This run uses the ASAP7 PDK with modified .lib files. The gates' delay, capacitance and power values were changed, so the results differ from those of the original ASAP7. The other PDK files (.lef, .gds, wire RC) are unchanged.

$ cat src/rtl/cameralink_pkg.sv
// Shared types and constants for the CameraLink capture controller.
package cameralink_pkg;

  localparam int unsigned PIX_W  = 24;
  localparam int unsigned DEF_XW = 12;
  localparam int unsigned DEF_YW = 12;

  typedef enum logic [2:0] {
    ST_IDLE,
    ST_SYNC,
    ST_WAIT_FV,
    ST_CAPTURE,
    ST_DONE
  } state_e;

  typedef struct packed {
    logic             sof;
    logic [PIX_W-1:0] data;
  } pix_t;

  function automatic logic [PIX_W-1:0] pack_rgb(input logic [7:0] r,
                                                 input logic [7:0] g,
                                                 input logic [7:0] b);
    return {b, g, r};
  endfunction

endpackage

$ cat src/rtl/cameralink_pix_fifo.sv
// Small synchronous FIFO for captured pixels; flush empties it in one cycle.
module cameralink_pix_fifo #(
  parameter int unsigned WIDTH = 25,
  parameter int unsigned DEPTH = 4
) (
  input  logic             clk,
  input  logic             rst_n,
  input  logic             flush,
  input  logic             push,
  input  logic [WIDTH-1:0] wdata,
  input  logic             pop,
  output logic [WIDTH-1:0] rdata,
  output logic             full,
  output logic             empty
);

  localparam int unsigned AW = $clog2(DEPTH);
  localparam int unsigned CW = AW + 1;

  logic [WIDTH-1:0] mem_q [DEPTH];
  logic [WIDTH-1:0] mem_d [DEPTH];
  logic [AW-1:0]    wr_ptr_q, wr_ptr_d;
  logic [AW-1:0]    rd_ptr_q, rd_ptr_d;
  logic [CW-1:0]    count_q, count_d;
  logic             do_push, do_pop;

  assign empty   = (count_q == '0);
  assign full    = (count_q == CW'(DEPTH));
  assign do_pop  = pop && !empty;
  // A push into a full FIFO only lands when a pop frees a slot the same cycle.
  assign do_push = push && (!full || do_pop);
  assign rdata   = mem_q[rd_ptr_q];

  always_comb begin
    mem_d    = mem_q;
    wr_ptr_d = wr_ptr_q;
    rd_ptr_d = rd_ptr_q;
    count_d  = count_q;
    if (flush) begin
      wr_ptr_d = '0;
      rd_ptr_d = '0;
      count_d  = '0;
    end else begin
      if (do_push) begin
        mem_d[wr_ptr_q] = wdata;
        wr_ptr_d        = wr_ptr_q + AW'(1);
      end
      if (do_pop) begin
        rd_ptr_d = rd_ptr_q + AW'(1);
      end
      count_d = count_q + CW'(do_push) - CW'(do_pop);
    end
  end

  always_ff @(posedge clk or negedge rst_n) begin
    if (!rst_n) begin
      for (int i = 0; i < int'(DEPTH); i++) begin
        mem_q[i] <= '0;
      end
      wr_ptr_q <= '0;
      rd_ptr_q <= '0;
      count_q  <= '0;
    end else begin
      mem_q    <= mem_d;
      wr_ptr_q <= wr_ptr_d;
      rd_ptr_q <= rd_ptr_d;
      count_q  <= count_d;
    end
  end

endmodule

$ cat src/rtl/cameralink_capture_ctl.sv
// Frame capture sequencer: syncs to CameraLink FVV/LVV/VCE, checks geometry,
// and streams pixels through a small buffer to a ready/valid consumer.
module cameralink_capture_ctl
  import cameralink_pkg::*;
#(
  parameter int unsigned XW         = DEF_XW,
  parameter int unsigned YW         = DEF_YW,
  parameter int unsigned FIFO_DEPTH = 4
) (
  input  logic             CLOCK,
  input  logic             RESET_n,
  input  logic             start,
  input  logic             abort,
  input  logic [XW-1:0]    cfg_width,
  input  logic [YW-1:0]    cfg_height,
  input  logic [7:0]       cfg_frames,
  input  logic             VCE,
  input  logic             LVV,
  input  logic             FVV,
  input  logic [7:0]       red,
  input  logic [7:0]       green,
  input  logic [7:0]       blue,
  output logic             cam_enable,
  output logic             cam_request,
  output logic [PIX_W-1:0] pix_data,
  output logic             pix_sof,
  output logic             pix_valid,
  input  logic             pix_ready,
  output logic             busy,
  output logic             done,
  output logic             err_overflow,
  output logic             err_geometry,
  output logic [7:0]       frames_done
);

  state_e        state_q, state_d;
  logic [XW-1:0] x_q, x_d;
  logic [YW-1:0] y_q, y_d;
  logic [XW-1:0] cfg_width_q, cfg_width_d;
  logic [YW-1:0] cfg_height_q, cfg_height_d;
  logic [7:0]    cfg_frames_q, cfg_frames_d;
  logic [7:0]    frames_done_q, frames_done_d;
  logic          err_overflow_q, err_overflow_d;
  logic          err_geometry_q, err_geometry_d;
  logic          cam_enable_q, cam_enable_d;
  logic          cam_request_q, cam_request_d;
  logic          busy_q, busy_d;
  logic          done_q, done_d;
  logic          fvv_prev_q, lvv_prev_q;

  logic          fifo_push, fifo_pop, fifo_flush, fifo_full, fifo_empty;
  pix_t          push_word, pop_word;
  logic          line_end, frame_end, fv_rise, pix_acc;

  assign line_end  = lvv_prev_q && !LVV;
  assign frame_end = fvv_prev_q && !FVV;
  assign fv_rise   = FVV && !fvv_prev_q;
  assign pix_acc   = FVV && LVV && VCE;
  assign fifo_pop  = !fifo_empty && pix_ready;

  always_comb begin
    state_d        = state_q;
    x_d            = x_q;
    y_d            = y_q;
    cfg_width_d    = cfg_width_q;
    cfg_height_d   = cfg_height_q;
    cfg_frames_d   = cfg_frames_q;
    frames_done_d  = frames_done_q;
    err_overflow_d = err_overflow_q;
    err_geometry_d = err_geometry_q;
    fifo_push      = 1'b0;
    fifo_flush     = 1'b0;
    push_word.sof  = (x_q == '0) && (y_q == '0);
    push_word.data = pack_rgb(red, green, blue);

    // Abort outranks everything, including a coincident start.
    if (abort) begin
      state_d    = ST_IDLE;
      fifo_flush = 1'b1;
    end else begin
      unique case (state_q)
        ST_IDLE: begin
          if (start && (cfg_frames != 8'd0)) begin
            state_d        = ST_SYNC;
            cfg_width_d    = cfg_width;
            cfg_height_d   = cfg_height;
            cfg_frames_d   = cfg_frames;
            frames_done_d  = 8'd0;
            err_overflow_d = 1'b0;
            err_geometry_d = 1'b0;
            fifo_flush     = 1'b1;
          end
        end
        ST_SYNC: begin
          if (!FVV) state_d = ST_WAIT_FV;
        end
        ST_WAIT_FV: begin
          if (fv_rise) begin
            state_d = ST_CAPTURE;
            x_d     = '0;
            y_d     = '0;
          end
        end
        ST_CAPTURE: begin
          if (pix_acc) begin
            fifo_push = 1'b1;
            if (x_q != '1) x_d = x_q + XW'(1);
          end
          if (line_end) begin
            if (y_q != '1) y_d = y_q + YW'(1);
            if (x_q != cfg_width_q) err_geometry_d = 1'b1;
            x_d = '0;
          end
          if (frame_end) begin
            if (y_d != cfg_height_q) err_geometry_d = 1'b1;
            frames_done_d = frames_done_q + 8'd1;
            state_d = (frames_done_d == cfg_frames_q) ? ST_DONE : ST_WAIT_FV;
          end
        end
        ST_DONE: state_d = ST_IDLE;
        default: state_d = ST_IDLE;
      endcase
    end

    if (fifo_push && fifo_full && !fifo_pop) err_overflow_d = 1'b1;

    // Status outputs are registered copies of the upcoming state.
    cam_enable_d  = (state_d == ST_SYNC) || (state_d == ST_WAIT_FV) ||
                    (state_d == ST_CAPTURE);
    cam_request_d = (state_d == ST_WAIT_FV) && (state_q != ST_WAIT_FV);
    busy_d        = (state_d != ST_IDLE);
    done_d        = (state_d == ST_DONE);
  end

  always_ff @(posedge CLOCK or negedge RESET_n) begin
    if (!RESET_n) begin
      state_q        <= ST_IDLE;
      x_q            <= '0;
      y_q            <= '0;
      cfg_width_q    <= '0;
      cfg_height_q   <= '0;
      cfg_frames_q   <= '0;
      frames_done_q  <= '0;
      err_overflow_q <= 1'b0;
      err_geometry_q <= 1'b0;
      cam_enable_q   <= 1'b0;
      cam_request_q  <= 1'b0;
      busy_q         <= 1'b0;
      done_q         <= 1'b0;
      fvv_prev_q     <= 1'b0;
      lvv_prev_q     <= 1'b0;
    end else begin
      state_q        <= state_d;
      x_q            <= x_d;
      y_q            <= y_d;
      cfg_width_q    <= cfg_width_d;
      cfg_height_q   <= cfg_height_d;
      cfg_frames_q   <= cfg_frames_d;
      frames_done_q  <= frames_done_d;
      err_overflow_q <= err_overflow_d;
      err_geometry_q <= err_geometry_d;
      cam_enable_q   <= cam_enable_d;
      cam_request_q  <= cam_request_d;
      busy_q         <= busy_d;
      done_q         <= done_d;
      fvv_prev_q     <= FVV;
      lvv_prev_q     <= LVV;
    end
  end

  cameralink_pix_fifo #(
    .WIDTH(PIX_W + 1),
    .DEPTH(FIFO_DEPTH)
  ) u_pix_fifo (
    .clk  (CLOCK),
    .rst_n(RESET_n),
    .flush(fifo_flush),
    .push (fifo_push),
    .wdata(push_word),
    .pop  (fifo_pop),
    .rdata(pop_word),
    .full (fifo_full),
    .empty(fifo_empty)
  );

  assign pix_data     = pop_word.data;
  assign pix_sof      = pop_word.sof;
  assign pix_valid    = !fifo_empty;
  assign cam_enable   = cam_enable_q;
  assign cam_request  = cam_request_q;
  assign busy         = busy_q;
  assign done         = done_q;
  assign err_overflow = err_overflow_q;
  assign err_geometry = err_geometry_q;
  assign frames_done  = frames_done_q;

endmodule
$ cat config.mk
export PLATFORM = asap7
export DESIGN_NAME = cameralink_capture_ctl
export DESIGN_NICKNAME = d
export VERILOG_FILES = /design/src/rtl/cameralink_pkg.sv /design/src/rtl/cameralink_pix_fifo.sv /design/src/rtl/cameralink_capture_ctl.sv
export SDC_FILE = /design/constraint.sdc
export NUM_CORES = 1
export LEC_CHECK = 0
export BUFFER_PORTS_ARGS = -buffer_cell BUFx2_ASAP7_75t_R
export CORE_ASPECT_RATIO = 2
export CORE_UTILIZATION = 46
export CORNER = TC
export CTS_BUF_LIST = BUFx4_ASAP7_75t_R BUFx8_ASAP7_75t_R
export DETAILED_ROUTE_END_ITERATION = 8
export PLACE_DENSITY_LB_ADDON = 0.05
export RECOVER_POWER = 100
export SLEW_MARGIN = 20
export SYNTH_ARGS = -nofsm -noshare
export SYNTH_HDL_FRONTEND = slang
export SYNTH_SLANG_ARGS = --single-unit
export TC_NLDM_LIB_FILES = /design/modified/asap7sc7p5t_AO_RVT_TT_nldm_211120.lib /design/modified/asap7sc7p5t_INVBUF_RVT_TT_nldm_220122.lib /design/modified/asap7sc7p5t_OA_RVT_TT_nldm_211120.lib /design/modified/asap7sc7p5t_SIMPLE_RVT_TT_nldm_211120.lib /design/modified/asap7sc7p5t_SEQ_RVT_TT_nldm_220123.lib
$ cat constraint.sdc
# times in ps, capacitances in fF
create_clock -name CLOCK -period 454 [get_ports CLOCK]
set_input_delay 22.7 -clock CLOCK [delete_from_list [all_inputs] [get_ports CLOCK]]
set_output_delay 22.7 -clock CLOCK [all_outputs]
set_load 2 [all_outputs]
$ cat asap7_excerpts/config.mk
# Excerpt of asap7/config.mk
# The design's config.mk overrides what is set with ?=.
export DONT_USE_CELLS          = *x1p*_ASAP7* *xp*_ASAP7*
export DONT_USE_CELLS          += SDF* ICG*
export IO_PLACER_H             ?= M4
export IO_PLACER_V             ?= M5
export PLACE_DENSITY ?= 0.60
export MIN_ROUTING_LAYER       ?= M2
export MIN_CLK_ROUTING_LAYER   ?= M4
export MAX_ROUTING_LAYER       ?= M7
$ cat asap7_excerpts/tech.lef
# Excerpt of asap7/lef/asap7_tech_1x_201209.lef
LAYER M2
  TYPE ROUTING ;
  DIRECTION HORIZONTAL ;
  WIDTH 0.018 ;
  PITCH 0.045 0.036 ;
END M2
LAYER M3
  TYPE ROUTING ;
  DIRECTION VERTICAL ;
  PITCH 0.036 ;
  WIDTH 0.018 ;
END M3
LAYER M4
  TYPE ROUTING ;
  DIRECTION HORIZONTAL ;
  PITCH 0.048 ;
  WIDTH 0.024 ;
END M4
LAYER M5
  TYPE ROUTING ;
  DIRECTION VERTICAL ;
  PITCH 0.048 ;
  WIDTH 0.024 ;
END M5
LAYER M6
  TYPE ROUTING ;
  DIRECTION HORIZONTAL ;
  PITCH 0.064 ;
  WIDTH 0.032 ;
END M6
LAYER M7
  TYPE ROUTING ;
  DIRECTION VERTICAL ;
  PITCH 0.064 ;
  WIDTH 0.032 ;
  TYPE ROUTING ;
  DIRECTION VERTICAL ;
END M7
# Excerpt of asap7/lef/asap7sc7p5t_28_R_1x_220121a.lef
SITE asap7sc7p5t
  CLASS CORE ;
  SIZE 0.054 BY 0.270 ;
END asap7sc7p5t
$ cat asap7_excerpts/setRC.tcl
# Excerpt of asap7/setRC.tcl
# kohm/um and fF/um, for estimates until the routed wires are extracted.
set_layer_rc -layer M2 -resistance 4.62311E-02 -capacitance 1.84542E-01
set_layer_rc -layer M3 -resistance 3.63251E-02 -capacitance 1.53955E-01
set_layer_rc -layer M4 -resistance 2.03083E-02 -capacitance 1.89434E-01
set_layer_rc -layer M5 -resistance 1.93005E-02 -capacitance 1.71593E-01
set_layer_rc -layer M6 -resistance 1.18619E-02 -capacitance 1.76146E-01
set_layer_rc -layer M7 -resistance 1.25311E-02 -capacitance 1.47030E-01
set_wire_rc -signal -resistance 3.23151E-02 -capacitance 1.73323E-01
set_wire_rc -clock -resistance 5.13971E-02 -capacitance 1.44549E-01
$ cat asap7_excerpts/modified/cells.lib
/* Modified .lib (not the original ASAP7 values) */
/* Excerpt of the modified library that the flow read. It holds, for a selection of cell families,
   the type with the most total area after synthesis (run 1). Some cells of the worst setup path
   after synthesis (run 1) are included. Some of that path's arcs have their delay table, with only
   the index points near the path's slews and loads. Of an arc's conditions, only those that set its
   delay on the path are kept. The other tables are samples, cut to their first index points. All
   files have the units and conditions of the first. Everything else is left out. */
/* /design/modified/asap7sc7p5t_AO_RVT_TT_nldm_211120.lib (modified) */
library (asap7sc7p5t_AO_RVT_TT_nldm_211120) {
  delay_model : table_lookup;
  capacitive_load_unit (1,ff);
  leakage_power_unit : "1pW";
  time_unit : "1ps";
  voltage_unit : "1V";
  nom_voltage : 0.7;
  lu_table_template (delay_template_7x7_x1) {
    variable_1 : input_net_transition;
    variable_2 : total_output_net_capacitance;
  }
  power_lut_template (power_template_7x7_x1) {
    variable_1 : input_transition_time;
    variable_2 : total_output_net_capacitance;
  }
  cell (AO21x1_ASAP7_75t_R) {
    area : 0.08748;
    leakage_power () {
      value : 93.4264;
    }
    pin (Y) {
      direction : output;
      function : "(A1 * A2) + (B)";
      timing () {
        related_pin : "A2";
        timing_sense : positive_unate;
        timing_type : combinational;
        cell_fall (delay_template_7x7_x1) {
          index_1 ("10, 20");
          index_2 ("0.72, 1.44");
          values ( \
            "20.7273, 23.8078", \
            "23.8054, 26.8774" \
          );
        }
      }
      internal_power () {
        related_pin : "B";
        when : "(!A1 * !A2)";
        rise_power (power_template_7x7_x1) {
          index_1 ("5, 10");
          index_2 ("0.72, 1.44");
          values ( \
            "0.0788362, 0.0819983", \
            "0.0755914, 0.0785749" \
          );
        }
      }
    }
    pin (A1) {
      direction : input;
      capacitance : 0.405898;
      rise_capacitance : 0.405898;
      fall_capacitance : 0.39966;
    }
    pin (A2) {
      direction : input;
      capacitance : 0.416115;
      rise_capacitance : 0.416115;
      fall_capacitance : 0.415815;
    }
    pin (B) {
      direction : input;
      capacitance : 0.416638;
      rise_capacitance : 0.412092;
      fall_capacitance : 0.416638;
    }
  }
}
/* /design/modified/asap7sc7p5t_INVBUF_RVT_TT_nldm_220122.lib (modified) */
library (asap7sc7p5t_INVBUF_RVT_TT_nldm_211120) {
  lu_table_template (delay_template_7x7_x1) {
    variable_1 : input_net_transition;
    variable_2 : total_output_net_capacitance;
  }
  power_lut_template (power_template_7x7_x1) {
    variable_1 : input_transition_time;
    variable_2 : total_output_net_capacitance;
  }
  cell (BUFx2_ASAP7_75t_R) {
    area : 0.0729;
    leakage_power () {
      value : 129.605;
    }
    pin (Y) {
      direction : output;
      function : "A";
      internal_power () {
        related_pin : "A";
        rise_power (power_template_7x7_x1) {
          index_1 ("5, 10");
          index_2 ("1.44, 2.88");
          values ( \
            "0.128607, 0.134757", \
            "0.12591, 0.131549" \
          );
        }
      }
    }
    pin (A) {
      direction : input;
      capacitance : 0.411395;
      rise_capacitance : 0.411395;
      fall_capacitance : 0.411357;
    }
  }
  cell (BUFx6f_ASAP7_75t_R) {
    area : 0.1458;
    pin (Y) {
      direction : output;
      function : "A";
      timing () {
        related_pin : "A";
        timing_sense : positive_unate;
        timing_type : combinational;
        cell_fall (delay_template_7x7_x1) {
          index_1 ("10, 20, 40");
          index_2 ("2.88, 5.76");
          values ( \
            "18.9238, 21.3317", \
            "22.7486, 25.1224", \
            "29.1829, 31.6745" \
          );
        }
      }
    }
    pin (A) {
      direction : input;
      capacitance : 0.92621;
      rise_capacitance : 0.925301;
      fall_capacitance : 0.92621;
    }
  }
  cell (INVx1_ASAP7_75t_R) {
    area : 0.04374;
    leakage_power () {
      value : 49.624;
    }
    pin (Y) {
      direction : output;
      function : "!A";
      timing () {
        related_pin : "A";
        timing_sense : negative_unate;
        timing_type : combinational;
        cell_rise (delay_template_7x7_x1) {
          index_1 ("5, 10, 20");
          index_2 ("0.72, 1.44");
          values ( \
            "7.87415, 11.219", \
            "9.91727, 13.2421", \
            "13.2162, 17.4062" \
          );
        }
      }
    }
    pin (A) {
      direction : input;
      capacitance : 0.421551;
      rise_capacitance : 0.421551;
      fall_capacitance : 0.42136;
    }
  }
}
/* /design/modified/asap7sc7p5t_OA_RVT_TT_nldm_211120.lib (modified) */
library (asap7sc7p5t_OA_RVT_TT_nldm_211120) {
  lu_table_template (delay_template_7x7_x1) {
    variable_1 : input_net_transition;
    variable_2 : total_output_net_capacitance;
  }
  cell (OA211x2_ASAP7_75t_R) {
    area : 0.11664;
    pin (Y) {
      direction : output;
      function : "(A1 * B * C) + (A2 * B * C)";
      timing () {
        related_pin : "C";
        timing_sense : positive_unate;
        timing_type : combinational;
        when : "(A1 * A2 * B)";
        cell_fall (delay_template_7x7_x1) {
          index_1 ("10, 20");
          index_2 ("1.44, 2.88");
          values ( \
            "41.3533, 45.7172", \
            "45.0513, 49.4106" \
          );
        }
      }
    }
    pin (A1) {
      direction : input;
      capacitance : 0.395355;
      rise_capacitance : 0.39133;
      fall_capacitance : 0.395355;
    }
    pin (A2) {
      direction : input;
      capacitance : 0.418695;
      rise_capacitance : 0.418487;
      fall_capacitance : 0.418695;
    }
    pin (B) {
      direction : input;
      capacitance : 0.318988;
      rise_capacitance : 0.318988;
      fall_capacitance : 0.313915;
    }
    pin (C) {
      direction : input;
      capacitance : 0.327608;
      rise_capacitance : 0.327608;
      fall_capacitance : 0.320643;
    }
  }
  cell (OA21x2_ASAP7_75t_R) {
    area : 0.10206;
    leakage_power () {
      value : 129.81;
    }
    pin (Y) {
      direction : output;
      function : "(A1 * B) + (A2 * B)";
    }
    pin (A1) {
      direction : input;
      capacitance : 0.449294;
      rise_capacitance : 0.443187;
      fall_capacitance : 0.449294;
    }
    pin (A2) {
      direction : input;
      capacitance : 0.473762;
      rise_capacitance : 0.472978;
      fall_capacitance : 0.473762;
    }
    pin (B) {
      direction : input;
      capacitance : 0.46385;
      rise_capacitance : 0.46385;
      fall_capacitance : 0.45774;
    }
  }
}
/* /design/modified/asap7sc7p5t_SIMPLE_RVT_TT_nldm_211120.lib (modified) */
library (asap7sc7p5t_SIMPLE_RVT_TT_nldm_211120) {
  lu_table_template (delay_template_7x7_x1) {
    variable_1 : input_net_transition;
    variable_2 : total_output_net_capacitance;
  }
  cell (AND3x1_ASAP7_75t_R) {
    area : 0.08748;
    leakage_power () {
      value : 71.5396;
    }
    pin (Y) {
      direction : output;
      function : "(A * B * C)";
      timing () {
        related_pin : "A";
        timing_sense : positive_unate;
        timing_type : combinational;
        cell_rise (delay_template_7x7_x1) {
          index_1 ("5, 10");
          index_2 ("0.72, 1.44, 2.88");
          values ( \
            "16.4274, 19.2642, 24.1157", \
            "17.3993, 20.2715, 25.0673" \
          );
        }
      }
    }
    pin (A) {
      direction : input;
      capacitance : 0.53078;
      rise_capacitance : 0.530192;
      fall_capacitance : 0.53078;
    }
    pin (B) {
      direction : input;
      capacitance : 0.497714;
      rise_capacitance : 0.497714;
      fall_capacitance : 0.486991;
    }
    pin (C) {
      direction : input;
      capacitance : 0.497061;
      rise_capacitance : 0.497061;
      fall_capacitance : 0.485349;
    }
  }
  cell (FAx1_ASAP7_75t_R) {
    area : 0.20412;
    leakage_power () {
      value : 239.774;
    }
    pin (CON) {
      direction : output;
      function : "(!A * !B) + (!A * !CI) + (!B * !CI)";
      timing () {
        related_pin : "A";
        timing_sense : negative_unate;
        timing_type : combinational;
        cell_rise (delay_template_7x7_x1) {
          index_1 ("5, 10");
          index_2 ("0.72, 1.44, 2.88");
          values ( \
            "20.4008, 26.3852, 38.2888", \
            "22.1001, 28.1417, 40.0306" \
          );
        }
      }
    }
    pin (SN) {
      direction : output;
      function : "(A * B * !CI) + (A * !B * CI) + (!A * B * CI) + (!A * !B * !CI)";
    }
    pin (A) {
      direction : input;
      capacitance : 1.22406;
      rise_capacitance : 1.2216;
      fall_capacitance : 1.22406;
    }
    pin (B) {
      direction : input;
      capacitance : 1.3378;
      rise_capacitance : 1.33723;
      fall_capacitance : 1.3378;
    }
    pin (CI) {
      direction : input;
      capacitance : 1.00129;
      rise_capacitance : 0.999841;
      fall_capacitance : 1.00129;
    }
  }
  cell (NAND2x1_ASAP7_75t_R) {
    area : 0.08748;
    leakage_power () {
      value : 110.395;
    }
    pin (Y) {
      direction : output;
      function : "(!A) + (!B)";
      timing () {
        related_pin : "A";
        timing_sense : negative_unate;
        timing_type : combinational;
        cell_rise (delay_template_7x7_x1) {
          index_1 ("5, 10, 20");
          index_2 ("0.72, 1.44");
          values ( \
            "13.3865, 17.2103", \
            "15.5993, 19.5487", \
            "20.3184, 24.1933" \
          );
        }
      }
    }
    pin (A) {
      direction : input;
      capacitance : 0.792146;
      rise_capacitance : 0.792146;
      fall_capacitance : 0.763177;
    }
    pin (B) {
      direction : input;
      capacitance : 0.792265;
      rise_capacitance : 0.791074;
      fall_capacitance : 0.792265;
    }
  }
  cell (NOR2x1_ASAP7_75t_R) {
    area : 0.08748;
    leakage_power () {
      value : 87.8072;
    }
    pin (Y) {
      direction : output;
      function : "(!A * !B)";
      timing () {
        related_pin : "A";
        timing_sense : negative_unate;
        timing_type : combinational;
        cell_rise (delay_template_7x7_x1) {
          index_1 ("5, 10, 20");
          index_2 ("0.72, 1.44, 2.88");
          values ( \
            "9.78094, 12.7377, 18.5626", \
            "11.3655, 14.3456, 20.2008", \
            "13.8814, 17.1975, 23.0841" \
          );
        }
      }
    }
    pin (A) {
      direction : input;
      capacitance : 0.821115;
      rise_capacitance : 0.790269;
      fall_capacitance : 0.821115;
    }
    pin (B) {
      direction : input;
      capacitance : 0.834088;
      rise_capacitance : 0.834088;
      fall_capacitance : 0.832062;
    }
  }
  cell (OR3x1_ASAP7_75t_R) {
    area : 0.08748;
    leakage_power () {
      value : 82.9807;
    }
    pin (Y) {
      direction : output;
      function : "(A) + (B) + (C)";
      timing () {
        related_pin : "C";
        timing_sense : positive_unate;
        timing_type : combinational;
        cell_fall (delay_template_7x7_x1) {
          index_1 ("10, 20");
          index_2 ("0.72, 1.44");
          values ( \
            "36.0518, 40.5118", \
            "38.6415, 43.0953" \
          );
        }
      }
    }
    pin (A) {
      direction : input;
      capacitance : 0.425886;
      rise_capacitance : 0.425886;
      fall_capacitance : 0.424377;
    }
    pin (B) {
      direction : input;
      capacitance : 0.398205;
      rise_capacitance : 0.390055;
      fall_capacitance : 0.398205;
    }
    pin (C) {
      direction : input;
      capacitance : 0.398411;
      rise_capacitance : 0.389501;
      fall_capacitance : 0.398411;
    }
  }
  cell (OR4x1_ASAP7_75t_R) {
    area : 0.10206;
    pin (Y) {
      direction : output;
      function : "(A) + (B) + (C) + (D)";
      timing () {
        related_pin : "C";
        timing_sense : positive_unate;
        timing_type : combinational;
        cell_fall (delay_template_7x7_x1) {
          index_1 ("5, 10, 20");
          index_2 ("0.72, 1.44, 2.88");
          values ( \
            "44.6066, 49.6459, 57.8498", \
            "45.9074, 50.9551, 59.1475", \
            "48.4142, 53.4807, 61.6509" \
          );
        }
      }
    }
    pin (A) {
      direction : input;
      capacitance : 0.429246;
      rise_capacitance : 0.429246;
      fall_capacitance : 0.426599;
    }
    pin (B) {
      direction : input;
      capacitance : 0.397336;
      rise_capacitance : 0.389573;
      fall_capacitance : 0.397336;
    }
    pin (C) {
      direction : input;
      capacitance : 0.394399;
      rise_capacitance : 0.386661;
      fall_capacitance : 0.394399;
    }
    pin (D) {
      direction : input;
      capacitance : 0.408407;
      rise_capacitance : 0.39945;
      fall_capacitance : 0.408407;
    }
  }
  cell (OR5x1_ASAP7_75t_R) {
    area : 0.11664;
    pin (Y) {
      direction : output;
      function : "(A) + (B) + (C) + (D) + (E)";
      timing () {
        related_pin : "D";
        timing_sense : positive_unate;
        timing_type : combinational;
        cell_fall (delay_template_7x7_x1) {
          index_1 ("5, 10");
          index_2 ("0.72, 1.44");
          values ( \
            "55.4166, 61.0223", \
            "56.8241, 62.4583" \
          );
        }
      }
    }
    pin (A) {
      direction : input;
      capacitance : 0.371996;
      rise_capacitance : 0.371996;
      fall_capacitance : 0.371014;
    }
    pin (B) {
      direction : input;
      capacitance : 0.33816;
      rise_capacitance : 0.329872;
      fall_capacitance : 0.33816;
    }
    pin (C) {
      direction : input;
      capacitance : 0.336964;
      rise_capacitance : 0.328439;
      fall_capacitance : 0.336964;
    }
    pin (D) {
      direction : input;
      capacitance : 0.337418;
      rise_capacitance : 0.32907;
      fall_capacitance : 0.337418;
    }
    pin (E) {
      direction : input;
      capacitance : 0.36428;
      rise_capacitance : 0.355326;
      fall_capacitance : 0.36428;
    }
  }
  cell (TIEHIx1_ASAP7_75t_R) {
    area : 0.04374;
    leakage_power () {
      value : 1.01713;
    }
    pin (H) {
      direction : output;
      function : "1";
    }
  }
  cell (XOR2x2_ASAP7_75t_R) {
    area : 0.16038;
    leakage_power () {
      value : 134.005;
    }
    pin (Y) {
      direction : output;
      function : "(A * !B) + (!A * B)";
      timing () {
        related_pin : "A";
        timing_sense : positive_unate;
        timing_type : combinational;
        when : "!B";
        cell_rise (delay_template_7x7_x1) {
          index_1 ("5, 10, 20");
          index_2 ("1.44, 2.88, 5.76");
          values ( \
            "19.4857, 22.7904, 28.4541", \
            "20.5062, 23.8086, 29.4722", \
            "22.3982, 25.6853, 31.3291" \
          );
        }
      }
    }
    pin (A) {
      direction : input;
      capacitance : 0.690628;
      rise_capacitance : 0.62936;
      fall_capacitance : 0.690628;
    }
    pin (B) {
      direction : input;
      capacitance : 0.729023;
      rise_capacitance : 0.729023;
      fall_capacitance : 0.723253;
    }
  }
}
/* /design/modified/asap7sc7p5t_SEQ_RVT_TT_nldm_220123.lib (modified) */
library (asap7sc7p5t_SEQ_RVT_TT_nldm_220123) {
  lu_table_template (delay_template_7x7) {
    variable_1 : input_net_transition;
    variable_2 : total_output_net_capacitance;
  }
  power_lut_template (passive_power_template_7x1) {
    variable_1 : input_transition_time;
  }
  cell (DFFASRHQNx1_ASAP7_75t_R) {
    area : 0.37908;
    leakage_power () {
      value : 207.76;
    }
    pin (QN) {
      direction : output;
      function : "IQN";
      timing () {
        related_pin : "CLK";
        timing_sense : non_unate;
        timing_type : rising_edge;
        cell_fall (delay_template_7x7) {
          index_1 ("5, 10");
          index_2 ("0.72, 1.44, 2.88");
          values ( \
            "54.9321, 61.0397, 70.5769", \
            "56.7292, 62.8508, 72.3927" \
          );
        }
      }
    }
    pin (CLK) {
      direction : input;
      capacitance : 0.347174;
      rise_capacitance : 0.347174;
      fall_capacitance : 0.345822;
      internal_power () {
        when : "(!D * !RESETN * !SETN * !QN)";
        rise_power (passive_power_template_7x1) {
          index_1 ("5, 10");
          values ( \
            "0.288375, 0.285237" \
          );
        }
      }
    }
    pin (D) {
      direction : input;
      capacitance : 0.421259;
      rise_capacitance : 0.421259;
      fall_capacitance : 0.419066;
    }
    pin (RESETN) {
      direction : input;
      capacitance : 0.554842;
      rise_capacitance : 0.554842;
      fall_capacitance : 0.552993;
    }
    pin (SETN) {
      direction : input;
      capacitance : 0.809588;
      rise_capacitance : 0.80793;
      fall_capacitance : 0.809588;
    }
    ff (IQN,IQNN) {
      clear : "!SETN";
      clocked_on : "CLK";
      next_state : "!D";
      preset : "!RESETN";
    }
  }
}
(results with the modified .lib)
# Cells and area after synthesis (run 1), for the excerpt's cell types
[synth_cell_usage]
columns = ["cell", "n", "total_area_um2"]
rows = [
  ["DFFASRHQNx1", 181, 68.613],
  ["AO21x1", 179, 15.659],
  ["BUFx2", 213, 15.528],
  ["NOR2x1", 144, 12.597],
  ["NAND2x1", 63, 5.511],
  ["INVx1", 106, 4.636],
  ["OA21x2", 39, 3.980],
  ["XOR2x2", 24, 3.849],
  ["OA211x2", 31, 3.616],
  ["OR3x1", 27, 2.362],
  ["OR4x1", 18, 1.837],
  ["AND3x1", 19, 1.662],
  ["OR5x1", 9, 1.050],
  ["BUFx6f", 5, 0.729],
  ["FAx1", 1, 0.204],
  ["TIEHIx1", 1, 0.044],
  ["other types (19)", 121, 14.376],
  ["all cells", 1181, 156.254],
]

# Cell delays on the worst setup path before layout (run 1)
# No wires, ideal clock.
[synth_path_start]
path_type = "register -> register"
launch_clk_at_ps = 0.0
[synth_path_arcs]
columns = ["cell", "arc", "edges", "in_slew_ps", "fanout", "output_load_fF", "arc_delay_ps", "out_arrival_ps"]
rows = [
  ["DFFASRHQNx1", "CLK to QN", "rise to fall", 0.0, 1, 0.93, 54.9, 54.9],
  ["BUFx6f", "A to Y", "fall to fall", 24.2, 9, 4.58, 25.5, 80.4],
  ["OR4x1", "C to Y", "fall to fall", 11.0, 1, 0.93, 47.6, 128.0],
  ["BUFx6f", "A to Y", "fall to fall", 19.8, 6, 4.70, 24.2, 152.2],
  ["OR4x1", "C to Y", "fall to fall", 10.9, 1, 0.93, 47.6, 199.7],
  ["BUFx6f", "A to Y", "fall to fall", 19.3, 9, 5.61, 24.7, 224.5],
  ["OA211x2", "C to Y", "fall to fall", 12.0, 1, 0.35, 38.8, 263.2],
  ["AO221x1", "C to Y", "fall to fall", 12.7, 1, 0.34, 29.9, 293.2],
  ["OR5x1", "D to Y", "fall to fall", 9.9, 1, 0.40, 54.3, 347.4],
  ["OR3x1", "C to Y", "fall to fall", 17.0, 1, 0.42, 36.0, 383.4],
  ["AO21x1", "A2 to Y", "fall to fall", 12.3, 1, 0.93, 22.3, 405.7],
  ["BUFx6f", "A to Y", "fall to fall", 11.5, 1, 0.42, 17.4, 423.2],
]
[synth_path_end]
arrival_ps = 423.2
required_ps = 446.1
slack_ps = 23.0

(results with the modified .lib)
==> impl_metrics.toml, run 1 <==
[outcome]
status = "finished clean"

[placed_design]
dp_cells = 1464
numPortBuffers = 103
place_congestion = 0.546
post-dp-hpwl_mm = 2.00

[layout]
drive_gt1_frac = 0.302
area_delta_synth_final_pct = 13.7
final_cells = 1619
nNetsFinal = 1479
seqCellArea_um2 = 68.6
multi_input_area_um2 = 66.4
fillers = 1823
insertedDiodeCount = 0
final_util = 0.529

[logic_synthesis]
synthFlopType = "DFFASRHQNx1"
ys_seq_elements = 181
ys_warn_count = 1
syn_area_um2 = 156
ys_async_sr_fraction = 1.00
ys_types = 35
synth.avg_cell_area_um2 = 0.132
synthCells = 1181
yosysSeqAreaShare = 0.439

[clocking]
post_cts.repair.setup_buffers = 0
cts_sinks = 181
cts_tree = "built"
insertion_delay_ps = 69
cts.path.max_buffers = 2
h-tree-depth = 4
cts_buffers = 17
cts-root-buf = "BUFx8"
clk_pin_slew_ps = 18

[power_and_ir_drop]
cellPowerDensity_nw_per_um2 = 5420
peakVddDrop_mv = 2.09
total_leakage_power_nw = 115
fin_total_pwr_w = 0.000963

[detailed_routing]
drt-pass1-iter-count = 3
vias_per_cell = 6.49
routed_wl_mm = 3.05
vias = 10500
postRouteAntennaNets = 0
drt_iter0_drc = 231
drc = 0
routedWlPerCell_um = 1.88

[sta]
grt_setup_unrepaired = "no"
setup_viol = 0
finalCritPeriodShare = 0.925
fmax_mhz = 2380
hold_viol_final = 0
slew_headroom = 0.152
worst_pin_slew_ps = 271
slew_violations = 0
timing.setup.tns_ps = 0
min_period_ps = 420
skew_ps = 6.09
fin_worst_hold_slack_ps = 4.20

[global_routing]
grt_pass1_wl_mm = 4.92
gr-total-overflow = 0
grt_use_total = 0.0898
grt_max_degree = 66
grt_pass1_vias = 9747

[worst_setup_path]
crit_slowest_cell = "OR4x1"
path_delay_family = "simple AND/OR/NAND/NOR gates"
slowest_delay_ps = 74
cp_cell_sequence = "OR4x1 > OR4x1 > BUFx2 > AND4x1 > OR4x1 > OR5x1 > OR3x1 > AO21x1"
critPathLaunchType = "register"
end_kind = "register"
cp_num_buf_inv = 1
cpMostUsedCell = "OR4x1"
path_max_fanout = 7
required_ps = 514
criticalPathCategory = "register to register"
arrival_ps = 479

[floorplanning]
fp.dieH_um = 28.1
fp.dieArea_um2 = 422
die_w_um = 15.0
ioPinCount = 104
initial_core_util = 0.465
rows = 96
core_area_um2 = 336

[worst_hold_path]
min_path_type = "input pin to register"

[job]
drv_cap = 0
==> state kept, by name, summed over array words and instances (netlist names), 2 cells and up <==
register	cells
cfg_height_q	12
state_q	2
u_pix_fifo.wr_ptr_q	2
u_pix_fifo.count_q	3
cfg_width_q	12
u_pix_fifo.mem_q	100
u_pix_fifo.rd_ptr_q	2
cfg_frames_q	8
x_q	12
y_q	12
frames_done	8
==> synth_stat cells (11+ instances only) <==
| cell | n | share of area |
|---|---|---|
| XOR2x2 | 24 | 0.025 |
| AND3x1 | 19 | 0.011 |
| OA211x2 | 31 | 0.023 |
| INVx1 | 106 | 0.030 |
| OA21x2 | 39 | 0.025 |
| OR4x1 | 18 | 0.012 |
| AO21x1 | 179 | 0.10 |
| NAND2x1 | 63 | 0.035 |
| OR2x2 | 16 | 0.0090 |
| DFFASRHQNx1 | 181 | 0.44 |
| OR3x1 | 27 | 0.015 |
| BUFx2 | 213 | 0.099 |
| OAI21x1 | 17 | 0.013 |
| AND2x2 | 17 | 0.0095 |
| XNOR2x2 | 11 | 0.011 |
| NOR2x1 | 144 | 0.081 |
==> layout make-up <==
cell class	instances	area share
clock inverter	13	0.0126
inverter	106	0.0261
multi-input combinational	671	0.373
sequential	181	0.386
clock buffer	19	0.0183
tie	181	0.0446
timing repair buffer	256	0.107
tap	192	0.0315
==> path summary, 6_finish.rpt <==
path	endpoint	startpoint	depth (start not counted)	slack, ps
max	err_geometry	y_q[2]	8	34
min	cfg_height_q[9]	cfg_height[9]	4	4
max reg2reg	err_geometry	y_q[2]	8	34
min reg2reg	frames_done[5]	frames_done[5]	1	70
max in group asynchronous	u_pix_fifo.mem_q[34]	RESET_n	4	215
min in group asynchronous	x_q[0]	RESET_n	3	38
==> stage by stage <==
step	worst slack [ps]	area [um^2]
2_1_floorplan	23.0	164
3_3_place_gp	48.2	164
3_5_place_dp	47.1	164
4_1_cts	42.7	178
5_1_grt	21.6	178
6_report	34.1	178
==> logic make-up after synthesis <==
family                   after synthesis  synth area share
AND/OR/NAND/NOR                      330             0.192
buffers and inverters                328             0.136
AO/OA/AOI/OAI                        305             0.196
flip-flops                           181             0.439
XOR/XNOR                              35            0.0359
adder cells (fa/ha/maj)                1           0.00131
other                                  1          0.000280
==> cell usage in the layout (no fill, tap or decap), drive strengths merged, types with 16 or more instances in the layout <==
cell type,netlist,layout
OR2,16,16
OA211,31,31
NAND2,63,63
AND3,19,19
OA21,39,39
XOR2,24,24
NOR2,144,144
DFFASRHQN,181,181
OAI21,17,17
INV,106,115
OR4,19,19
OR3,27,27
BUF,222,275
TIEHI,1,181
AO21,179,179
AND2,17,17
==> what timing repair did <==
item,in CTS,in global routing
hold endpoints to repair,202,0
gates resized for setup,0,0
hold buffers,123,0
==> tightest hold or removal path, stage by stage <==
cell and delay, ps:
BUFx2 16, BUFx2 18, AND2x2 14, AO21x1 16
==> layer usage <==
metal	vias up	wire length, um	track usage
M6	0	0	0
M2	5936	1250	0.219
M7	-	0	0
M4	46	222	0.0229
M5	0	54	0.0211
M3	485	1520	0.178
M1	4035	-	-
==> power by group <==
part	switching, W	internal [W]
registers	0.0000264	0.000460
clock network	0.000151	0.000114
logic	0.000103	0.000108
total	0.000280	0.000683
No activity file was read; power rests on OpenSTA's default activity.
==> run 2, diff against run 1 <==
Settings changed: ABC_AREA from default to 0, REMOVE_ABC_BUFFERS from default to 1.
(results with the modified .lib)
==> impl_metrics.toml, run 2 (synthesized netlist as in run 1, its figures left out) <==
[outcome]
status = "finished clean"

[power_and_ir_drop]
clock_power_share = 0.264
p_int_w = 0.000679
power_frac_seq = 0.517
total_leakage_power_nw = 115
power_frac_comb = 0.219
p_sw_frac = 0.283
peakVddDrop_mv = 1.92
p_switching_w = 0.000268
cellPowerDensity_nw_per_um2 = 5340

[clocking]
cts_sinks = 181
cts_buffers = 17
cts.repair.resized = 0
post_cts.repair.setup_buffers = 0
h-tree-depth = 4
cts-root-buf = "BUFx8"
cts.path.max_buffers = 2
clk_pin_slew_ps = 17
cts_tree = "built"
insertion_delay_ps = 67

[layout]
area_delta_synth_final_pct = 13.4
drive_gt1_frac = 0.306
nNetsFinal = 1489
largest_reg_flops = 100
final_cell_mix = "BUFx2 (251), DFFASRHQNx1 (181), TIEHIx1 (181), AO21x1 (179), NOR2x1 (144)"
fillers = 1897
insertedDiodeCount = 0
seqCellArea_um2 = 68.6
final_cells = 1628
largest_register = "u_pix_fifo.mem_q"
multi_input_area_um2 = 66.4
final_util = 0.527
layout_commonest_cell = "BUFx2"

[floorplanning]
ioPinCount = 104
fp.dieH_um = 28.1
fp.dieArea_um2 = 422
initial_core_util = 0.465
rows = 96
core_area_um2 = 336
die_w_um = 15.0

[global_routing]
grt_max_degree = 71
grt_use_m4 = 0.0245
use_m3 = 0.180
top_usage_layer = "M2"
grtUsagem2 = 0.217
grt_pass1_wl_mm = 4.97
grt_use_total = 0.0899
grt_pass1_vias = 9857
gr-total-overflow = 0

[detailed_routing]
routedWlPerCell_um = 1.89
vias = 10500
postRouteAntennaNets = 0
vias_per_cell = 6.46
drt-pass1-iter-count = 3
drc = 0
routed_wl_mm = 3.08
drt_iter0_drc = 285

[worst_setup_path]
arrival_ps = 487
required_ps = 514
end_kind = "register"
critPathLaunchType = "register"
path_max_fanout = 7
criticalPathCategory = "register to register"

[sta]
hold_viol_final = 0
slew_headroom = 0.349
slew_violations = 0
fmax_mhz = 2340
finalCritPeriodShare = 0.940
worst_pin_slew_ps = 208
skew_ps = 5.38
setup_viol = 0
grt_setup_unrepaired = "no"
min_period_ps = 427

[worst_hold_path]
min_path_type = "input pin to register"

[placed_design]
place_congestion = 0.556
numPortBuffers = 103
post-dp-hpwl_mm = 2.08
dp_cells = 1466

[job]
drv_cap = 0
## run 2: power groups by stage
stage / Combinational, W / Clock [W] / Sequential (W)
3_3_place_gp: 0.000192 / 0 / 0.000500
4_1_cts: 0.000208 / 0.000258 / 0.000489
5_1_grt: 0.000222 / 0.000271 / 0.000491
3_5_place_dp: 0.000193 / 0 / 0.000500
2_1_floorplan: 0.000136 / 0 / 0.000500
6_report: 0.000208 / 0.000250 / 0.000489
## run 2: path summary, 6_finish.rpt
check	from	to	slack [ps]	cells after the start
worst max register to register	y_q[8]	err_geometry	27	8
worst min register to register	frames_done[5]	frames_done[5]	67	1
min in group asynchronous	RESET_n	cfg_height_q[1]	27	3
max in group asynchronous	RESET_n	u_pix_fifo.mem_q[34]	366	3
worst min-delay path	cfg_height[8]	cfg_height_q[8]	6	4
worst max-delay path	y_q[8]	err_geometry	27	8
## run 2: what timing repair did
| item | 4_1_cts | 5_1_grt |
|---|---|---|
| setup endpoints to repair | 0 | 0 |
| hold buffers | 128 | 3 |
| endpoints found under the hold margin | 175 | 3 |
## run 2: per-stage QoR
step / cell area (um^2) / TNS [ps] / total power, W / hold slack (ps) / setup slack (ps)
floorplan: 148 / -2227 / 0.000636 / 0.479 / -84.8
global placement: 164 / 0 / 0.000692 / 37.3 / 43.0
detailed placement: 164 / 0 / 0.000693 / 36.7 / 39.5
CTS: 177 / 0 / 0.000955 / 2.14 / 35.8
global route: 177 / 0 / 0.000984 / 0.620 / 14.8
finish: 177 / 0 / 0.000947 / 6.40 / 27.1
## run 2: cell type report
cell class	count	area share
tap	192	0.0316
clock buffer	20	0.0185
tie	181	0.0447
clock inverter	11	0.00568
timing repair buffer	266	0.111
inverter	106	0.0262
sequential	181	0.387
multi-input combinational	671	0.375
## run 2: per-layer routing
layer	up-vias	part of all wire	wire [um]
M7	-	0	0
M6	0	0	0
M5	0	0.017	51
M4	38	0.080	247
M3	473	0.49	1510
M2	5948	0.41	1270
M1	4054	-	-
## run 2: worst max-delay path: stages (launching register included)
cell and delay [ps]:
DFFASRHQNx1 79, OR4x2 73, OR4x1 61, BUFx2 37
AND4x1 16, OR4x1 38, OR5x1 57, OR3x1 37
AO21x1 22
==> run 3, diff against run 2 <==
Settings changed: CORE_MARGIN from default to 0.75, GPL_TIMING_DRIVEN from default to 0, RECOVER_POWER 100 to 50.
(results with the modified .lib)
==> impl_metrics.toml, run 3 (synthesized netlist as in run 1, its figures left out) <==
[layout]
final_util = 0.533
insertedDiodeCount = 0
seqCellArea_um2 = 68.6
fillers = 1939
area_delta_synth_final_pct = 15.0
final_cells = 1636
final_cell_mix = "BUFx2 (238), DFFASRHQNx1 (181), TIEHIx1 (181), AO21x1 (179), NOR2x1 (144)"
nNetsFinal = 1497
layout_commonest_cell = "BUFx2"
multi_input_area_um2 = 66.5
drive_gt1_frac = 0.316
largest_register = "u_pix_fifo.mem_q"
largest_reg_flops = 100

[power_and_ir_drop]
p_sw_frac = 0.284
p_switching_w = 0.000271
total_leakage_power_nw = 122
cellPowerDensity_nw_per_um2 = 5310
clock_power_share = 0.263
p_int_w = 0.000684
peakVddDrop_mv = 1.54
power_frac_comb = 0.223
fin_total_pwr_w = 0.000954
power_frac_seq = 0.514

[floorplanning]
core_area_um2 = 337
fp.dieArea_um2 = 401
die_w_um = 14.5
ioPinCount = 104
fp.dieH_um = 27.6
initial_core_util = 0.463
rows = 96

[sta]
layout_setup_ws_ps = 5.54
skew_ps = 4.36
fmax_mhz = 2230
finalCritPeriodShare = 0.988
setup_viol = 0
grt_setup_unrepaired = "yes"
slew_violations = 52
hold_viol_final = 0
slew_headroom = -0.0211
min_period_ps = 448
worst_pin_slew_ps = 327

[clocking]
h-tree-depth = 4
cts_buffers = 17
cts_sinks = 181
cts-root-buf = "BUFx8"
insertion_delay_ps = 67
clk_pin_slew_ps = 19
cts_tree = "built"
cts.path.max_buffers = 2

[detailed_routing]
wl_m4_um = 164
highest_layer = "M5"
vias_per_cell = 6.40
drc = 0
vias = 10500
postRouteAntennaNets = 0
routed_wl_mm = 3.09
routedWlPerCell_um = 1.89
drt-pass1-iter-count = 4
drt_iter0_drc = 234
m2_length_mm = 1.09
m3_length_mm = 1.77

[outcome]
violations = "max-slew violations"
status = "finished with violations"

[worst_setup_path]
required_ps = 515
arrival_ps = 509
criticalPathCategory = "register to register"
critPathLaunchType = "register"
end_kind = "register"
path_max_fanout = 9
reg2reg_slack_ps = 6

[global_routing]
grt_use_total = 0.0965
grt_pass1_wl_mm = 4.96
gr-total-overflow = 0
grt_max_degree = 75
grt_pass1_vias = 10100

[placed_design]
place_ws_ps = -95.3
place_congestion = 0.538
numPortBuffers = 103
dp_cells = 1457
post-dp-hpwl_mm = 2.07

[job]
drv_cap = 0

[worst_hold_path]
min_path_type = "input pin to register"
## run 3: changes by cell type in the layout (fill, tap and decap cells not counted), sizes merged
| cell | delta |
|---|---|
| INV | +1 |
| BUF | +7 |
## run 3: layout make-up
type	instances	share of cell area
Sequential cell	181	0.382
Multi-Input combinational cell	671	0.370
Timing Repair Buffer	274	0.123
Tie cell	181	0.0440
Tap cell	192	0.0311
Inverter	106	0.0260
Clock buffer	19	0.0181
Clock inverter	12	0.00576
## run 3: path summary, 6_finish.rpt
kind / start / end / depth (start not counted)
min in group asynchronous: RESET_n / cfg_width_q[1] / 5
min reg2reg: frames_done[5] / frames_done[5] / 1
max in group asynchronous: RESET_n / cfg_frames_q[1] / 5
max reg2reg: y_q[3] / err_geometry / 7
max: y_q[3] / err_geometry / 7
min: cfg_height[8] / cfg_height_q[8] / 4
## run 3: what timing repair did
item | 4_1_cts | 5_1_grt
hold buffers | 128 | 4
setup buffers | 10 | 6
setup endpoints to repair | 99 | 16
gates resized for setup | 7 | 2
hold endpoints to repair | 216 | 7
pin swaps | 2 | 0
## run 3: routing by layer
| metal | vias up | track usage |
|---|---|---|
| M1 | 4070 | - |
| M2 | 5945 | 0.195 |
| M3 | 405 | 0.226 |
| M4 | 57 | 0.0188 |
| M5 | 0 | 0.0250 |
| M6 | 0 | 0 |
| M7 | - | 0 |
## run 3: worst max-delay path, stage by stage, from the launching register on
cell,delay (ps)
DFFASRHQNx1,79
OR4x2,79
OR4x2,83
OA211x2,55
AO221x1,31
OR5x1,57
OR3x1,38
AO21x1,22
## run 3: stage by stage
step / hold WS (ps) / setup TNS (ps) / cell area (um^2)
global placement: 38.4 / -11126 / 161
floorplan: 0.479 / -2227 / 148
CTS: 0.309 / 0 / 180
detailed placement: 24.8 / -3053 / 165
global route: 0.662 / -1.64 / 180
finish: 4.67 / 0 / 180
## run 3: power by group through the flow
stage | clock network, W | logic [W] | registers [W]
floorplan | 0 | 0.000136 | 0.000500
global placement | 0 | 0.000179 | 0.000511
detailed placement | 0 | 0.000182 | 0.000508
CTS | 0.000257 | 0.000206 | 0.000492
global route | 0.000271 | 0.000227 | 0.000493
finish | 0.000251 | 0.000213 | 0.000490
